===== src/rtl/dsp_pkg.sv =====
// Shared types and step-sequencing helpers for the iterative DSP multiply-accumulate.
// Holds the mode encodings, FSM states and per-mode step counts.
package dsp_pkg;

    typedef enum logic [1:0] {
        MODE_HH  = 2'd0,
        MODE_HF  = 2'd1,
        MODE_FF  = 2'd2,
        MODE_RSV = 2'd3
    } mode_e;

    typedef enum logic {
        ST_IDLE = 1'b0,
        ST_RUN  = 1'b1
    } state_e;

    localparam int unsigned STEPS_HH = 1;
    localparam int unsigned STEPS_HF = 2;
    localparam int unsigned STEPS_FF = 4;

    typedef logic [1:0] step_t;

    // Per-step operand half selection and extension controls for the partial product.
    typedef struct packed {
        logic a_hi;
        logic b_hi;
        logic a_sext;
        logic b_sext;
    } pp_sel_t;

    function automatic mode_e norm_mode(input logic [1:0] m);
        return (m == MODE_RSV) ? MODE_FF : mode_e'(m);
    endfunction

    function automatic step_t last_step(input mode_e m);
        case (m)
            MODE_HH: return step_t'(STEPS_HH - 1);
            MODE_HF: return step_t'(STEPS_HF - 1);
            default: return step_t'(STEPS_FF - 1);
        endcase
    endfunction

    function automatic pp_sel_t step_select(input mode_e m, input step_t s);
        pp_sel_t r;
        r = '0;
        case (m)
            MODE_HH: begin
                r.a_sext = 1'b1;
                r.b_sext = 1'b1;
            end
            MODE_HF: begin
                r.a_sext = 1'b1;
                r.b_hi   = s[0];
                r.b_sext = s[0];
            end
            default: begin
                r.a_hi   = s[0];
                r.b_hi   = s[1];
                r.a_sext = s[0];
                r.b_sext = s[1];
            end
        endcase
        return r;
    endfunction

endpackage


===== src/rtl/pp_mult_signed.sv =====
// (AW+1)x(BW+1) signed partial-product multiplier; each operand half is either
// zero-extended (low half) or sign-extended (high half) by its control bit.
module pp_mult_signed #(
    parameter int AW = 8,
    parameter int BW = 8
) (
    input  logic                     a_sext,
    input  logic                     b_sext,
    input  logic [AW-1:0]            a,
    input  logic [BW-1:0]            b,
    output logic signed [AW+BW+1:0]  p
);

    localparam int PW = AW + BW + 2;

    logic signed [AW:0]   a_x;
    logic signed [BW:0]   b_x;
    logic signed [PW-1:0] a_w;
    logic signed [PW-1:0] b_w;

    assign a_x = {a_sext & a[AW-1], a};
    assign b_x = {b_sext & b[BW-1], b};
    assign a_w = PW'(a_x);
    assign b_w = PW'(b_x);
    assign p   = a_w * b_w;

endmodule


===== src/rtl/iter_dsp_mac.sv =====
// Iterative signed multiply-accumulate using one half-width partial product per cycle.
// Optional feature: define ITER_DSP_MAC_SAT_EN for saturating accumulation with sticky sat.
module iter_dsp_mac
    import dsp_pkg::*;
#(
    parameter int N     = 16,
    parameter int M     = 16,
    parameter int ACC_W = N + M + 8
) (
    input  logic             clk,
    input  logic             rst_n,
    input  logic             start,
    input  logic [1:0]       mode,
    input  logic             mac,
    input  logic [1:0]       shift_amount,
    input  logic             shift_dir,
    input  logic             clr,
    input  logic [N-1:0]     aa,
    input  logic [M-1:0]     bb,
    output logic             ready,
    output logic             out_valid,
    output logic [ACC_W-1:0] out,
    output logic             sat
);

    localparam int N2  = N / 2;
    localparam int M2  = M / 2;
    localparam int PPW = N2 + M2 + 2;
    localparam int PW  = N + M;

    state_e state_q, state_d;
    step_t  step_q, step_d;
    logic   accept;
    logic   done;

    logic [N-1:0]          a_q;
    logic [M-1:0]          b_q;
    mode_e                 mode_q;
    logic                  mac_q;
    logic [1:0]            shamt_q;
    logic                  sdir_q;
    logic signed [PW-1:0]  psum_q;

    pp_sel_t               sel;
    logic [N2-1:0]         a_half;
    logic [M2-1:0]         b_half;
    logic signed [PPW-1:0] pp;
    logic signed [PW-1:0]  pp_w;
    logic signed [PW-1:0]  prod;
    logic signed [ACC_W-1:0] p_ext;
    logic signed [ACC_W-1:0] p_sh;
    logic signed [ACC_W-1:0] acc_q;
    logic signed [ACC_W-1:0] acc_sum;

    always_ff @(posedge clk or negedge rst_n) begin
        if (!rst_n) begin
            state_q <= ST_IDLE;
            step_q  <= '0;
        end else begin
            // NOTE: state registers use non-blocking assignment so every flop samples pre-edge values.
            state_q <= state_d;
            step_q  <= step_d;
        end
    end

    always_comb begin
        // NOTE: every output of this block gets a default first so no path can infer a latch.
        state_d = state_q;
        step_d  = step_q;
        ready   = 1'b0;
        done    = 1'b0;
        case (state_q)
            ST_IDLE: ready = 1'b1;
            ST_RUN: begin
                done  = (step_q == last_step(mode_q));
                ready = done;
            end
            default: ready = 1'b0;
        endcase
        accept = start & ready;
        if (accept) begin
            state_d = ST_RUN;
            step_d  = '0;
        end else if (done) begin
            state_d = ST_IDLE;
            step_d  = '0;
        end else if (state_q == ST_RUN) begin
            step_d = step_q + step_t'(1);
        end
    end

    always_ff @(posedge clk or negedge rst_n) begin
        if (!rst_n) begin
            a_q     <= '0;
            b_q     <= '0;
            mode_q  <= MODE_HH;
            mac_q   <= 1'b0;
            shamt_q <= '0;
            sdir_q  <= 1'b0;
            psum_q  <= '0;
        end else if (accept) begin
            a_q     <= aa;
            b_q     <= bb;
            mode_q  <= norm_mode(mode);
            mac_q   <= mac;
            shamt_q <= shift_amount;
            sdir_q  <= shift_dir;
            psum_q  <= '0;
        end else if (state_q == ST_RUN) begin
            psum_q  <= prod;
        end
    end

    assign sel    = step_select(mode_q, step_q);
    assign a_half = sel.a_hi ? a_q[N-1:N2] : a_q[N2-1:0];
    assign b_half = sel.b_hi ? b_q[M-1:M2] : b_q[M2-1:0];

    pp_mult_signed #(
        .AW (N2),
        .BW (M2)
    ) u_pp (
        .a_sext (sel.a_sext),
        .b_sext (sel.b_sext),
        .a      (a_half),
        .b      (b_half),
        .p      (pp)
    );

    // Weight the partial product by the positions of the selected halves.
    always_comb begin
        pp_w = PW'(pp);
        if (sel.a_hi) pp_w = pp_w <<< N2;
        if (sel.b_hi) pp_w = pp_w <<< M2;
    end

    assign prod  = psum_q + pp_w;
    assign p_ext = ACC_W'(prod);
    assign p_sh  = sdir_q ? (p_ext <<< shamt_q) : (p_ext >>> shamt_q);

`ifdef ITER_DSP_MAC_SAT_EN
    localparam int AW1 = ACC_W + 1;
    localparam logic signed [ACC_W-1:0] ACC_MAX = {1'b0, {(ACC_W-1){1'b1}}};
    localparam logic signed [ACC_W-1:0] ACC_MIN = {1'b1, {(ACC_W-1){1'b0}}};

    logic signed [ACC_W:0] sum_w;
    logic                  ovf;
    logic                  sat_q;

    // One guard bit exposes signed overflow as disagreement of the top two sum bits.
    always_comb begin
        sum_w   = AW1'(acc_q) + AW1'(p_sh);
        ovf     = sum_w[ACC_W] ^ sum_w[ACC_W-1];
        acc_sum = sum_w[ACC_W-1:0];
        if (ovf) acc_sum = sum_w[ACC_W] ? ACC_MIN : ACC_MAX;
    end

    always_ff @(posedge clk or negedge rst_n) begin
        if (!rst_n) begin
            sat_q <= 1'b0;
        end else if (clr) begin
            sat_q <= 1'b0;
        end else if (done && mac_q && ovf) begin
            sat_q <= 1'b1;
        end
    end

    assign sat = sat_q;
`else
    assign acc_sum = acc_q + p_sh;
    assign sat     = 1'b0;
`endif

    always_ff @(posedge clk or negedge rst_n) begin
        if (!rst_n) begin
            acc_q     <= '0;
            out_valid <= 1'b0;
        end else begin
            out_valid <= done;
            if (done) begin
                acc_q <= (clr || !mac_q) ? p_sh : acc_sum;
            end else if (clr) begin
                acc_q <= '0;
            end
        end
    end

    assign out = acc_q;

endmodule


===== config.mk =====
export PLATFORM = asap7
export DESIGN_NAME = iter_dsp_mac
export DESIGN_NICKNAME = d
export VERILOG_FILES = /design/src/rtl/dsp_pkg.sv /design/src/rtl/pp_mult_signed.sv /design/src/rtl/iter_dsp_mac.sv
export SDC_FILE = /design/constraint.sdc
export NUM_CORES = 1
export LEC_CHECK = 0
export BUFFER_PORTS_ARGS = -buffer_cell BUFx2_ASAP7_75t_R
export CAP_MARGIN = 40
export CORE_ASPECT_RATIO = 2
export CORE_MARGIN = 2
export CORE_UTILIZATION = 60
export CORNER = BC
export DETAILED_ROUTE_END_ITERATION = 12
export GPL_TIMING_DRIVEN = 1
export PLACE_DENSITY = 0.88
export SETUP_SLACK_MARGIN = 2.0
export SYNTH_ARGS = -nofsm -noshare
export SYNTH_HDL_FRONTEND = slang
export SYNTH_SLANG_ARGS = --single-unit

===== constraint.sdc =====
# times in ps, capacitances in fF
create_clock -name clk -period 3660 [get_ports clk]
set_input_delay 732 -clock clk [delete_from_list [all_inputs] [get_ports clk]]
set_output_delay 732 -clock clk [all_outputs]
set_load 10 [all_outputs]

===== asap7_excerpts/config.mk =====
# From asap7/config.mk (excerpt)
# The design's config.mk overrides what is set with ?=.
export DONT_USE_CELLS          = *x1p*_ASAP7* *xp*_ASAP7*
export DONT_USE_CELLS          += SDF* ICG*
export IO_PLACER_H             ?= M4
export IO_PLACER_V             ?= M5
export PLACE_DENSITY ?= 0.60
export MIN_ROUTING_LAYER       ?= M2
export MIN_CLK_ROUTING_LAYER   ?= M4
export MAX_ROUTING_LAYER       ?= M7

===== asap7_excerpts/tech.lef =====
# From asap7/lef/asap7_tech_1x_201209.lef (excerpt)
LAYER M1
  TYPE ROUTING ;
  DIRECTION VERTICAL ;
  PITCH 0.036 ;
  WIDTH 0.018 ;
END M1
LAYER M2
  TYPE ROUTING ;
  DIRECTION HORIZONTAL ;
  WIDTH 0.018 ;
  PITCH 0.045 0.036 ;
END M2
LAYER M3
  TYPE ROUTING ;
  DIRECTION VERTICAL ;
  PITCH 0.036 ;
  WIDTH 0.018 ;
END M3
LAYER M4
  TYPE ROUTING ;
  DIRECTION HORIZONTAL ;
  PITCH 0.048 ;
  WIDTH 0.024 ;
END M4
LAYER M5
  TYPE ROUTING ;
  DIRECTION VERTICAL ;
  PITCH 0.048 ;
  WIDTH 0.024 ;
END M5
LAYER M6
  TYPE ROUTING ;
  DIRECTION HORIZONTAL ;
  PITCH 0.064 ;
  WIDTH 0.032 ;
END M6
LAYER M7
  TYPE ROUTING ;
  DIRECTION VERTICAL ;
  PITCH 0.064 ;
  WIDTH 0.032 ;
  TYPE ROUTING ;
  DIRECTION VERTICAL ;
END M7
# From asap7/lef/asap7sc7p5t_28_R_1x_220121a.lef (excerpt)
SITE asap7sc7p5t
  CLASS CORE ;
  SIZE 0.054 BY 0.270 ;
END asap7sc7p5t

===== asap7_excerpts/setRC.tcl =====
# From asap7/setRC.tcl (excerpt)
# Resistance in kohm and capacitance in fF, per um of wire. Final timing uses extracted values instead.
set_layer_rc -layer M2 -resistance 4.62311E-02 -capacitance 1.84542E-01
set_layer_rc -layer M3 -resistance 3.63251E-02 -capacitance 1.53955E-01
set_layer_rc -layer M4 -resistance 2.03083E-02 -capacitance 1.89434E-01
set_layer_rc -layer M5 -resistance 1.93005E-02 -capacitance 1.71593E-01
set_layer_rc -layer M6 -resistance 1.18619E-02 -capacitance 1.76146E-01
set_layer_rc -layer M7 -resistance 1.25311E-02 -capacitance 1.47030E-01
set_wire_rc -signal -resistance 3.23151E-02 -capacitance 1.73323E-01
set_wire_rc -clock -resistance 5.13971E-02 -capacitance 1.44549E-01

===== asap7_excerpts/cells.lib =====
/* An excerpt, not the whole library; the values are those that the flow read. Cells: for some kinds
   of gate, the type with the most total area after synthesis (run 1). It also covers part of the
   worst setup path after layout (run 1). Some of that path's arcs have their delay table, in full.
   Of an arc's conditions, only those that set its delay on the path are kept. Units and nominal
   conditions, the same in each file, are given once. Everything else is left out. */
/* asap7/lib/NLDM/asap7sc7p5t_AO_RVT_FF_nldm_211120.lib.gz */
library (asap7sc7p5t_AO_RVT_FF_nldm_211120) {
  delay_model : table_lookup;
  capacitive_load_unit (1,ff);
  leakage_power_unit : "1pW";
  time_unit : "1ps";
  voltage_unit : "1V";
  input_threshold_pct_fall : 50;
  input_threshold_pct_rise : 50;
  nom_temperature : 0;
  nom_voltage : 0.77;
  output_threshold_pct_fall : 50;
  output_threshold_pct_rise : 50;
  slew_lower_threshold_pct_fall : 10;
  slew_lower_threshold_pct_rise : 10;
  slew_upper_threshold_pct_fall : 90;
  slew_upper_threshold_pct_rise : 90;
  operating_conditions (PVT_0P77V_0C) {
    process : 1;
    temperature : 0;
    voltage : 0.77;
  }
  lu_table_template (delay_template_7x7_x1) {
    variable_1 : input_net_transition;
    variable_2 : total_output_net_capacitance;
  }
  cell (AO21x1_ASAP7_75t_R) {
    area : 0.08748;
    leakage_power () {
      value : 82.0151;
    }
    pin (Y) {
      direction : output;
      function : "(A1 * A2) + (B)";
    }
    pin (A1) {
      direction : input;
      capacitance : 0.620008;
      rise_capacitance : 0.620008;
      fall_capacitance : 0.611597;
    }
    pin (A2) {
      direction : input;
      capacitance : 0.634173;
      rise_capacitance : 0.634173;
      fall_capacitance : 0.634001;
    }
    pin (B) {
      direction : input;
      capacitance : 0.634463;
      rise_capacitance : 0.626818;
      fall_capacitance : 0.634463;
    }
  }
  cell (AO221x1_ASAP7_75t_R) {
    area : 0.1458;
    pin (Y) {
      direction : output;
      function : "(A1 * A2) + (B1 * B2) + (C)";
      timing () {
        related_pin : "B2";
        timing_sense : positive_unate;
        timing_type : combinational;
        when : "(A1 * !A2 * B1 * !C)";
        cell_fall (delay_template_7x7_x1) {
          index_1 ("5, 10, 20, 40, 80, 160, 320");
          index_2 ("0.72, 1.44, 2.88, 5.76, 11.52, 23.04, 46.08");
          values ( \
            "19.5926, 22.1633, 26.4181, 33.8227, 47.5166, 74.258, 127.511", \
            "20.8026, 23.3764, 27.6375, 35.0425, 48.7337, 75.4726, 128.737", \
            "23.7469, 26.3068, 30.5529, 37.9616, 51.6606, 78.4013, 131.662", \
            "28.5926, 31.1914, 35.5188, 42.9569, 56.6796, 83.4307, 136.692", \
            "35.4573, 38.1383, 42.5092, 50.0169, 63.801, 90.7247, 143.997", \
            "45.0151, 47.9127, 52.4456, 60.0678, 73.9159, 101.102, 154.481", \
            "59.1597, 62.4552, 67.3839, 75.3204, 89.4566, 116.106, 169.434" \
          );
        }
      }
    }
    pin (A1) {
      direction : input;
      capacitance : 0.524398;
      rise_capacitance : 0.51688;
      fall_capacitance : 0.524398;
    }
    pin (A2) {
      direction : input;
      capacitance : 0.490212;
      rise_capacitance : 0.487368;
      fall_capacitance : 0.490212;
    }
    pin (B1) {
      direction : input;
      capacitance : 0.570435;
      rise_capacitance : 0.570421;
      fall_capacitance : 0.570435;
    }
    pin (B2) {
      direction : input;
      capacitance : 0.537586;
      rise_capacitance : 0.537586;
      fall_capacitance : 0.532511;
    }
    pin (C) {
      direction : input;
      capacitance : 0.534412;
      rise_capacitance : 0.526688;
      fall_capacitance : 0.534412;
    }
  }
}
/* asap7/lib/NLDM/asap7sc7p5t_SIMPLE_RVT_FF_nldm_211120.lib.gz */
library (asap7sc7p5t_SIMPLE_RVT_FF_nldm_250407) {
  lu_table_template (delay_template_7x7) {
    variable_1 : input_net_transition;
    variable_2 : total_output_net_capacitance;
  }
  cell (AND3x1_ASAP7_75t_R) {
    area : 0.08748;
    pin (Y) {
      direction : output;
      function : "(A * B * C)";
      timing () {
        related_pin : "B";
        timing_sense : positive_unate;
        timing_type : combinational;
        cell_fall (delay_template_7x7) {
          index_1 ("5, 10, 20, 40, 80, 160, 320");
          index_2 ("0.72, 1.44, 2.88, 5.76, 11.52, 23.04, 46.08");
          values ( \
            "10.8454, 12.7687, 16.2732, 23.0114, 36.3537, 62.9726, 116.187", \
            "12.4947, 14.4225, 17.9346, 24.6822, 38.0235, 64.6579, 117.846", \
            "15.1641, 17.1399, 20.6945, 27.4595, 40.8074, 67.4398, 120.656", \
            "18.8253, 20.8739, 24.4796, 31.3095, 44.6898, 71.3303, 124.556", \
            "23.7961, 25.9827, 29.6995, 36.5348, 49.9516, 76.6441, 129.84", \
            "30.5051, 32.9509, 36.8865, 43.797, 57.201, 83.882, 137.18", \
            "39.6131, 42.4419, 46.8065, 54.0405, 67.4472, 94.164, 147.423" \
          );
        }
      }
    }
    pin (A) {
      direction : input;
      capacitance : 0.653322;
      rise_capacitance : 0.652422;
      fall_capacitance : 0.653322;
    }
    pin (B) {
      direction : input;
      capacitance : 0.612447;
      rise_capacitance : 0.612447;
      fall_capacitance : 0.601276;
    }
    pin (C) {
      direction : input;
      capacitance : 0.645417;
      rise_capacitance : 0.645417;
      fall_capacitance : 0.633478;
    }
  }
  cell (FAx1_ASAP7_75t_R) {
    area : 0.20412;
    cell_leakage_power : 145.43;
    leakage_power () {
      value : 145.43;
    }
    pin (CON) {
      direction : output;
      function : "(!A * !B) + (!A * !CI) + (!B * !CI)";
    }
    pin (SN) {
      direction : output;
      function : "(A * B * !CI) + (A * !B * CI) + (!A * B * CI) + (!A * !B * !CI)";
    }
    pin (A) {
      direction : input;
      capacitance : 2.04328;
      rise_capacitance : 2.04328;
      fall_capacitance : 2.0414;
    }
    pin (B) {
      direction : input;
      capacitance : 2.24198;
      rise_capacitance : 2.23871;
      fall_capacitance : 2.24198;
    }
    pin (CI) {
      direction : input;
      capacitance : 1.65129;
      rise_capacitance : 1.64904;
      fall_capacitance : 1.65129;
    }
  }
  cell (NOR2x1_ASAP7_75t_R) {
    area : 0.08748;
    cell_leakage_power : 45.8729;
    leakage_power () {
      value : 45.8729;
    }
    pin (Y) {
      direction : output;
      function : "(!A * !B)";
    }
    pin (A) {
      direction : input;
      capacitance : 1.08944;
      rise_capacitance : 1.05275;
      fall_capacitance : 1.08944;
    }
    pin (B) {
      direction : input;
      capacitance : 1.10419;
      rise_capacitance : 1.10419;
      fall_capacitance : 1.10223;
    }
  }
  cell (XNOR2x2_ASAP7_75t_R) {
    area : 0.16038;
    cell_leakage_power : 154.365;
    leakage_power () {
      value : 154.365;
    }
    pin (Y) {
      direction : output;
      function : "(A * B) + (!A * !B)";
    }
    pin (A) {
      direction : input;
      capacitance : 1.08224;
      rise_capacitance : 1.07583;
      fall_capacitance : 1.08224;
    }
    pin (B) {
      direction : input;
      capacitance : 1.01434;
      rise_capacitance : 1.01434;
      fall_capacitance : 0.918217;
    }
  }
}
/* asap7/lib/NLDM/asap7sc7p5t_SEQ_RVT_FF_nldm_220123.lib */
library (asap7sc7p5t_SEQ_RVT_FF_nldm_220123) {
  cell (DFFASRHQNx1_ASAP7_75t_R) {
    area : 0.37908;
    leakage_power () {
      value : 190.671;
    }
    pin (QN) {
      direction : output;
      function : "IQN";
    }
    pin (CLK) {
      direction : input;
      capacitance : 0.503152;
      rise_capacitance : 0.503152;
      fall_capacitance : 0.502958;
    }
    pin (D) {
      direction : input;
      capacitance : 0.623429;
      rise_capacitance : 0.623429;
      fall_capacitance : 0.620511;
    }
    pin (RESETN) {
      direction : input;
      capacitance : 0.802909;
      rise_capacitance : 0.802909;
      fall_capacitance : 0.800303;
    }
    pin (SETN) {
      direction : input;
      capacitance : 1.16446;
      rise_capacitance : 1.16211;
      fall_capacitance : 1.16446;
    }
    ff (IQN,IQNN) {
      clear : "!SETN";
      clocked_on : "CLK";
      next_state : "!D";
      preset : "!RESETN";
    }
  }
}

# Use of the excerpt's cells after synthesis (run 1)
[synth_cell_usage] cell_type="DFFASRHQNx1" count=114 area_um2=43.215
[synth_cell_usage] cell_type="AO21x1" count=239 area_um2=20.908
[synth_cell_usage] cell_type="XNOR2x2" count=104 area_um2=16.680
[synth_cell_usage] cell_type="FAx1" count=60 area_um2=12.247
[synth_cell_usage] cell_type="NOR2x1" count=138 area_um2=12.072
[synth_cell_usage] cell_type="AND3x1" count=103 area_um2=9.010
[synth_cell_usage] cell_type="AO221x1" count=36 area_um2=5.249
[synth_cell_usage] cell_type="other types (50)" count=1355 area_um2=134.982
[synth_cell_usage] cell_type="all cells" count=2149 area_um2=254.363

# Slew, load and delay along the final worst setup path (run 1)
# With extracted wires. A load is pins plus wire; the timer also models wire resistance, so a delay can differ from the table's value at that load.
[layout_launch] path_type="register to register" launch_clock_arrival_ps=63.0
[layout_path_arcs] cell_type="DFFASRHQNx1" arc="CLK->QN" edge_in_out="rise->rise" wire_delay_in_ps=0.0 input_slew_ps=9.2 fanout=11 load_fF=12.85 cell_delay_ps=76.7
[layout_path_arcs] cell_type="BUFx12f" arc="A->Y" edge_in_out="rise->rise" wire_delay_in_ps=1.4 input_slew_ps=86.8 fanout=22 load_fF=20.20 cell_delay_ps=25.7
[layout_path_arcs] cell_type="NOR2x1" arc="A->Y" edge_in_out="rise->fall" wire_delay_in_ps=7.4 input_slew_ps=29.8 fanout=26 load_fF=22.85 cell_delay_ps=64.1
[layout_path_arcs] cell_type="AND2x2" arc="B->Y" edge_in_out="fall->fall" wire_delay_in_ps=1.8 input_slew_ps=134.2 fanout=1 load_fF=0.69 cell_delay_ps=35.5
[layout_path_arcs] cell_type="AO21x1" arc="B->Y" edge_in_out="fall->fall" wire_delay_in_ps=0.1 input_slew_ps=9.4 fanout=13 load_fF=13.09 cell_delay_ps=44.9
[layout_path_arcs] cell_type="NOR2x1" arc="B->Y" edge_in_out="fall->rise" wire_delay_in_ps=1.7 input_slew_ps=71.9 fanout=1 load_fF=1.68 cell_delay_ps=19.7
[layout_path_arcs] cell_type="FAx1" arc="CI->SN" edge_in_out="rise->fall" wire_delay_in_ps=0.1 input_slew_ps=26.0 fanout=1 load_fF=0.79 cell_delay_ps=32.9
[layout_path_arcs] cell_type="INVx1" arc="A->Y" edge_in_out="fall->rise" wire_delay_in_ps=0.1 input_slew_ps=22.3 fanout=1 load_fF=2.43 cell_delay_ps=15.1
[layout_path_arcs] cell_type="FAx1" arc="B->SN" edge_in_out="rise->fall" wire_delay_in_ps=0.2 input_slew_ps=19.9 fanout=8 load_fF=7.65 cell_delay_ps=113.3
[layout_path_arcs] cell_type="NOR2x1" arc="B->Y" edge_in_out="fall->rise" wire_delay_in_ps=0.7 input_slew_ps=152.2 fanout=2 load_fF=1.79 cell_delay_ps=26.7
[layout_path_arcs] cell_type="XNOR2x2" arc="B->Y" edge_in_out="rise->rise" wire_delay_in_ps=0.1 input_slew_ps=37.4 fanout=1 load_fF=1.16 cell_delay_ps=27.0
[layout_path_arcs] cell_type="XNOR2x2" arc="B->Y" edge_in_out="rise->fall" wire_delay_in_ps=0.1 input_slew_ps=8.6 fanout=9 load_fF=7.24 cell_delay_ps=33.7
[layout_path_arcs] cell_type="(+23 left out)"
[layout_path_arcs] cell_type="AND3x1" arc="B->Y" edge_in_out="fall->fall" wire_delay_in_ps=0.3 input_slew_ps=18.5 fanout=3 load_fF=2.64 cell_delay_ps=19.6
[layout_path_arcs] cell_type="OR3x1" arc="C->Y" edge_in_out="fall->fall" wire_delay_in_ps=0.1 input_slew_ps=15.8 fanout=3 load_fF=3.04 cell_delay_ps=28.8
[layout_path_arcs] cell_type="AO221x1" arc="B2->Y" edge_in_out="fall->fall" wire_delay_in_ps=0.2 input_slew_ps=21.8 fanout=3 load_fF=3.18 cell_delay_ps=31.7
[layout_path_arcs] cell_type="NAND2x1" arc="A->Y" edge_in_out="fall->rise" wire_delay_in_ps=0.2 input_slew_ps=22.1 fanout=4 load_fF=3.71 cell_delay_ps=21.6
[layout_path_arcs] cell_type="XNOR2x2" arc="B->Y" edge_in_out="rise->fall" wire_delay_in_ps=0.3 input_slew_ps=29.3 fanout=3 load_fF=2.46 cell_delay_ps=30.7
[layout_path_arcs] cell_type="OR4x1" arc="B->Y" edge_in_out="fall->fall" wire_delay_in_ps=0.1 input_slew_ps=11.8 fanout=1 load_fF=1.34 cell_delay_ps=27.5
[layout_path_arcs] cell_type="OAI21x1" arc="A2->Y" edge_in_out="fall->rise" wire_delay_in_ps=0.1 input_slew_ps=13.2 fanout=7 load_fF=7.25 cell_delay_ps=25.9
[layout_path_arcs] cell_type="AOI211x1" arc="A1->Y" edge_in_out="rise->fall" wire_delay_in_ps=1.0 input_slew_ps=49.1 fanout=6 load_fF=6.87 cell_delay_ps=44.2
[layout_path_arcs] cell_type="OA21x2" arc="A1->Y" edge_in_out="fall->fall" wire_delay_in_ps=0.3 input_slew_ps=75.0 fanout=12 load_fF=12.29 cell_delay_ps=42.9
[layout_path_arcs] cell_type="OR5x1" arc="E->Y" edge_in_out="fall->fall" wire_delay_in_ps=0.5 input_slew_ps=37.8 fanout=1 load_fF=0.77 cell_delay_ps=36.1
[layout_path_arcs] cell_type="AND3x1" arc="A->Y" edge_in_out="fall->fall" wire_delay_in_ps=0.1 input_slew_ps=12.2 fanout=1 load_fF=0.98 cell_delay_ps=13.1
[layout_path_arcs] cell_type="OR4x1" arc="B->Y" edge_in_out="fall->fall" wire_delay_in_ps=0.1 input_slew_ps=7.7 fanout=1 load_fF=0.74 cell_delay_ps=24.3
[layout_path_end] arrival_ps=1459.6 required_ps=3712.9 setup_slack_ps=2253.3

==> run_results.csv, run 1 <==
group,metric,value,unit
status,status,"finished clean",
synth,ys_async_sr_fraction,100,%
sta,tns,0,ps
synth,synth_flop_cell,"DFFASRHQNx1",
setup_path,cp_common_cell,"FAx1",
sta,fmax,711,MHz
detailed_routing,routed_wl,6.10,mm
cts,numCtsBuffers,17,
worst_hold_path,hold_class,"reg -> reg",
layout,area_delta_synth_final,6.48,%
setup_path,worstPathArrival,1460,ps
die,die_area,615,um2
cts,clk_pin_slew_worst_paths,10,ps
detailed_routing,wl_per_cell,2.47,um
synth,synthDistinctLibCells,57,
synth,netlist_area,254,um2
setup_path,cp-end-kind,"flop",
die,num_rows,107,
cts,cts_tree,"done",
layout,drive_above_1_share,31.9,%
die,chipWidth,18.6,um
sta,fin_skew,9.38,ps
cts,clk_latency,64,ps
grt,grt_pass1_wl,9.55,mm
run,maxCapViolations,0,
layout,layout_commonest_cell,"AO21x1",
place,place_inst,2443,
cts,clock-sinks,114,
setup_path,cp_data_required_time,3713,ps
cts,cts_htree_levels,4,
sta,finalSetupViolations,0,
detailed_routing,vias,20700,
layout,final_cell_mix,"AO21x1 (239), INVx1 (210), NOR2x1 (138), AND2x2 (118)",
synth,ys_seq_elements,114,
setup_path,cp_top_family,"compound AO/OA/AOI/OAI gates",
die,fp.coreArea,418,um2
layout,fin_cells,2474,
setup_path,cp_num_buf_inv,5,
setup_path,crit_path_start_kind,"flop",
detailed_routing,first_pass_iters,4,
cts,cts_resized,0,
detailed_routing,drt-vias-per-instance,8.36,
cts,clockBufferDepth,2,
grt,grt_usage,11.7,%
die,die_y,33.1,um
detailed_routing,ant_nets,0,
grt,grt_pass1_vias,19700,
layout,diodes,0,
synth,synth_cells,2149,
synth,ys_seq_area_share,17.0,%
place,gp_congestion,0.635,
grt,grt-ovfl-total,0,
sta,period_minus_slack,1407,ps
cts,postCtsSetupBuffers,0,
detailed_routing,drt_iter0_drc,532,
setup_path,cpMaxStageDelayCell,"FAx1",
grt,grt_max_degree,66,
sta,hold_viol_final,0,
detailed_routing,drc,0,
setup_path,path_class,"reg -> reg",
die,ioPinCount,85,
setup_path,max_stage_delay,113,ps
place,dp_hpwl,4.92,mm
die,start_util,60.8,%
sta,worstMarginPinSlew,173,ps
cts,cts_root_buf,"BUFx8",
synth,yosysWarnings,1,
cts,cts_hold_buffers,0,
layout,final.fill_count,2099,
sta,max_slew_margin,45.8,%
layout,fin_nets,2351,
place,portBuffers,83,
sta,slew_violations,0,
synth,syn_area_per_cell,0.118,um2
sta,rsz0062_at_grt,"false",
setup_path,crit_fanout,26,
sta,period_share,38.4,%
[worst paths after layout]
kind	startpoint	to	slack [ps]	depth (start not counted)
worst max-delay path	mode_q[1]	out[39]	2253	46
worst min-delay path	psum_q[2]	psum_q[2]	39	1
worst max register to register	mode_q[1]	out[39]	2253	46
worst min register to register	psum_q[2]	psum_q[2]	39	1
max in group asynchronous	rst_n	b_q[5]	2888	2
min in group asynchronous	rst_n	out[34]	674	1
[sequential cells by signal (all words and copies together) (netlist names)]
name,flops
a_q,16
state_q,1
step_q,2
psum_q,32
b_q,16
out_valid,1
mode_q,2
shamt_q,2
sdir_q,1
out,40
mac_q,1
[area by class of cell]
type                       count  area, um2  area share (%)
clock buffer                  23       6.37            2.35
clock inverter                 7      0.583           0.215
inverter                     211       9.27            3.42
multi-input combinational   1692        192            70.8
sequential                   114       43.2            16.0
tap                          214       6.24            2.30
tie                          115       5.03            1.86
timing repair buffer          98       8.37            3.09
[per-stage QoR]
step	util [%]	setup WS, ps	instance area [um2]	hold slack (ps)
after global placement	62.8	2246	262	38.2
after CTS	64.7	2274	271	38.6
final	64.8	2253	271	38.6
after floorplan	-	2448	259	36.9
after global routing	64.8	2220	271	40.1
after detailed placement	63.0	2286	264	38.4
[cells in the mapped netlist (all sizes together) (12+ instances only)]
| cell type | n | area share [%] |
|---|---|---|
| AO21 | 242 | 8.3 |
| INV | 211 | 3.6 |
| NOR2 | 140 | 4.9 |
| BUF | 130 | 3.9 |
| AND2 | 120 | 4.2 |
| DFFASRHQN | 114 | 17 |
| NAND2 | 109 | 3.8 |
| AND3 | 107 | 3.7 |
| XNOR2 | 107 | 6.8 |
| OA21 | 99 | 4.0 |
| OR3 | 83 | 2.9 |
| OR2 | 76 | 2.6 |
| AO32 | 71 | 3.3 |
| FA | 60 | 4.8 |
| OAI21 | 59 | 2.7 |
| OA211 | 55 | 2.5 |
| AOI21 | 48 | 2.2 |
| MAJ | 47 | 2.4 |
| AO221 | 36 | 2.1 |
| OR4 | 28 | 1.1 |
| XOR2 | 24 | 1.5 |
| OAI22 | 22 | 1.3 |
| AND4 | 20 | 0.81 |
| AOI211 | 18 | 1.2 |
| AOI22 | 16 | 0.92 |
| AO211 | 15 | 1.4 |
| NOR3 | 15 | 0.95 |
| AO31 | 12 | 1.1 |
[routing by layer]
layer	global-route usage, %	vias to the layer above	wire length (um)
M1	-	7625	-
M2	19.2	11400	1590
M3	28.8	1416	3580
M4	1.86	242	472
M5	5.57	8	412
M6	0	6	7
M7	0.501	-	30
[cells by family after synthesis]
group	share of synthesized area [%]
adder cells (fa/ha/maj)	7.24
buffers and inverters	7.58
XOR/XNOR	8.28
AO/OA/AOI/OAI	33.8
flip-flops	17.0
other	0.0344
AND/OR/NAND/NOR	26.1
Power of run 1 is left out: the tool's default activity adds up to more than one toggle a clock period on the data nets, which glitch-free logic cannot reach.
==> run 2, diff against run 1 <==
--- a/config.mk
+++ b/config.mk
@@ -9,11 +9,11 @@
 export CAP_MARGIN = 40
 export CORE_ASPECT_RATIO = 2
 export CORE_MARGIN = 2
-export CORE_UTILIZATION = 60
+export CORE_UTILIZATION = 58
 export CORNER = BC
 export DETAILED_ROUTE_END_ITERATION = 12
 export GPL_TIMING_DRIVEN = 1
-export PLACE_DENSITY = 0.88
+export PLACE_DENSITY = 0.89
 export SETUP_SLACK_MARGIN = 2.0
 export SYNTH_ARGS = -nofsm -noshare
 export SYNTH_HDL_FRONTEND = slang
==> constraint.sdc (replaced) <==
# times in ps, capacitances in fF
create_clock -name clk -period 1145 [get_ports clk]
set_input_delay 229 -clock clk [delete_from_list [all_inputs] [get_ports clk]]
set_output_delay 229 -clock clk [all_outputs]
set_load 10 [all_outputs]
==> run_results.csv, run 2 (synthesized netlist as in run 1, its figures left out) <==
group,metric,value,unit
status,status,"finished with violations",
status,violations,"setup timing",
grt,grt_usage,11.8,%
layout,final.fill_count,1995,
cts,clockBufferDepth,2,
sta,fin_skew,11.0,ps
place,portBuffers,83,
setup_path,timing.rr.start,"mode_q[1]",
sta,finalSetupViolations,3,
setup_path,cpMaxStageDelayCell,"FAx1",
cts,cts_tree,"done",
grt,grt_pass1_vias,20300,
place,dp_hpwl,5.03,mm
layout,diodes,0,
sta,worstMarginPinSlew,224,ps
cts,clock-sinks,114,
detailed_routing,wl_per_cell,2.48,um
sta,max_slew_margin,30.0,%
run,maxCapViolations,0,
layout,fin_nets,2479,
layout,final_cell_mix,"AO21x1 (234), INVx1 (207), NOR2x1 (138), BUFx3 (126), AND2x2 (117)",
grt,grt_pass1_wl,9.78,mm
setup_path,cp_num_buf_inv,8,
grt,grt-ovfl-total,0,
layout,design_area,283,um2
place,gp_congestion,0.626,
layout,area_delta_synth_final,11.4,%
cts,clk_latency,66,ps
detailed_routing,wl_m4,543,um
cts,numCtsBuffers,17,
die,die_area,632,um2
setup_path,cp-end-kind,"flop",
detailed_routing,drt_iter0_drc,573,
detailed_routing,ant_nets,0,
die,chipWidth,18.8,um
setup_path,cp_data_required_time,1188,ps
setup_path,cp_common_cell,"FAx1",
sta,period_minus_slack,1148,ps
layout,drive_above_1_share,36.5,%
cts,cts_htree_levels,4,
die,num_rows,109,
sta,period_share,100,%
layout,layout_commonest_cell,"AO21x1",
sta,slew_violations,0,
setup_path,crit_fanout,8,
die,start_util,58.6,%
detailed_routing,drt-vias-per-instance,8.32,
grt,grt_max_degree,72,
cts,clk_pin_slew_worst_paths,11,ps
layout,largest_register_ffs,40,
detailed_routing,vias,21700,
detailed_routing,routed_wl,6.47,mm
cts,cts_root_buf,"BUFx8",
setup_path,crit_path_start_kind,"flop",
sta,rsz0062_at_grt,"true",
detailed_routing,drc,0,
setup_path,startpoint,"mode_q[1]",
cts,cts_hold_buffers,0,
place,dp_slack,-35.3,ps
worst_hold_path,min_from,"psum_q[2]",
die,ioPinCount,85,
worst_hold_path,hold_class,"reg -> reg",
die,fp.coreArea,434,um2
setup_path,cp_top_family,"compound AO/OA/AOI/OAI gates",
detailed_routing,wl_m3,3.80,mm
place,place_area,267,um2
setup_path,path_class,"reg -> reg",
die,die_y,33.6,um
setup_path,worstPathArrival,1191,ps
detailed_routing,first_pass_iters,6,
sta,hold_viol_final,0,
sta,final.setup.worst_slack,-2.79,ps
setup_path,max_stage_delay,61,ps
detailed_routing,wl_m2,1.62,mm
sta,fmax,871,MHz
## run 2: cell types whose count changed in the layout (fill, tap and decap cells not counted), moves of 5 or more
| cell | change |
|---|---|
| AO21x1 | -5 |
| AO21x2 | +5 |
| BUFx3 | +115 |
| BUFx6f | +8 |
| INVx5 | +5 |
| NAND2x1 | -6 |
| NAND2x2 | +6 |
## run 2: repair_timing
action                                  4_1_cts  5_1_grt
hold endpoints to repair                      0        0
gates resized for setup                       2       23
cloned                                        1        4
setup buffers                                20       65
endpoints found under the setup margin       15       15
pin swaps                                    18       79
## run 2: path summary, 6_finish.rpt
path	endpoint	slack (ps)	cells after the start
worst max-delay path	out[37]	-3	48
worst min-delay path	psum_q[2]	39	1
worst max register to register	out[37]	-3	48
worst min register to register	psum_q[2]	39	1
max in group asynchronous	step_q[1]	867	3
min in group asynchronous	out[33]	175	2
## run 2: layer usage
| layer | vias to the layer above | track usage (%) | part of all wire [%] |
|---|---|---|---|
| M1 | 7884 | - | - |
| M7 | - | 0 | 0 |
| M2 | 11800 | 18.9 | 25 |
| M5 | 6 | 6.22 | 7.7 |
| M3 | 1629 | 29.5 | 59 |
| M6 | 0 | 0 | 0.015 |
| M4 | 327 | 1.95 | 8.4 |
## run 2: metrics by stage
stage	hold WS, ps	setup TNS, ps	utilization [%]	std cells
after global placement	38.5	-67.4	61.4	2483
after floorplan	36.9	-166	-	2262
final	38.6	-5.48	65.3	2608
after global routing	39.4	-198	65.3	2608
after detailed placement	38.5	-244	61.6	2486
after CTS	38.7	0	63.7	2539
## run 2: layout make-up
type | instances | area (um2) | share of cell area, %
Tie cell | 115 | 5.03 | 1.78
Clock inverter | 13 | 1.41 | 0.499
Multi-Input combinational cell | 1694 | 193 | 68.0
Clock buffer | 19 | 5.61 | 1.98
Tap cell | 218 | 6.36 | 2.24
Sequential cell | 114 | 43.2 | 15.3
Timing Repair Buffer | 224 | 19.7 | 6.95
Inverter | 211 | 9.32 | 3.29
Power of run 2 is left out for the same reason.
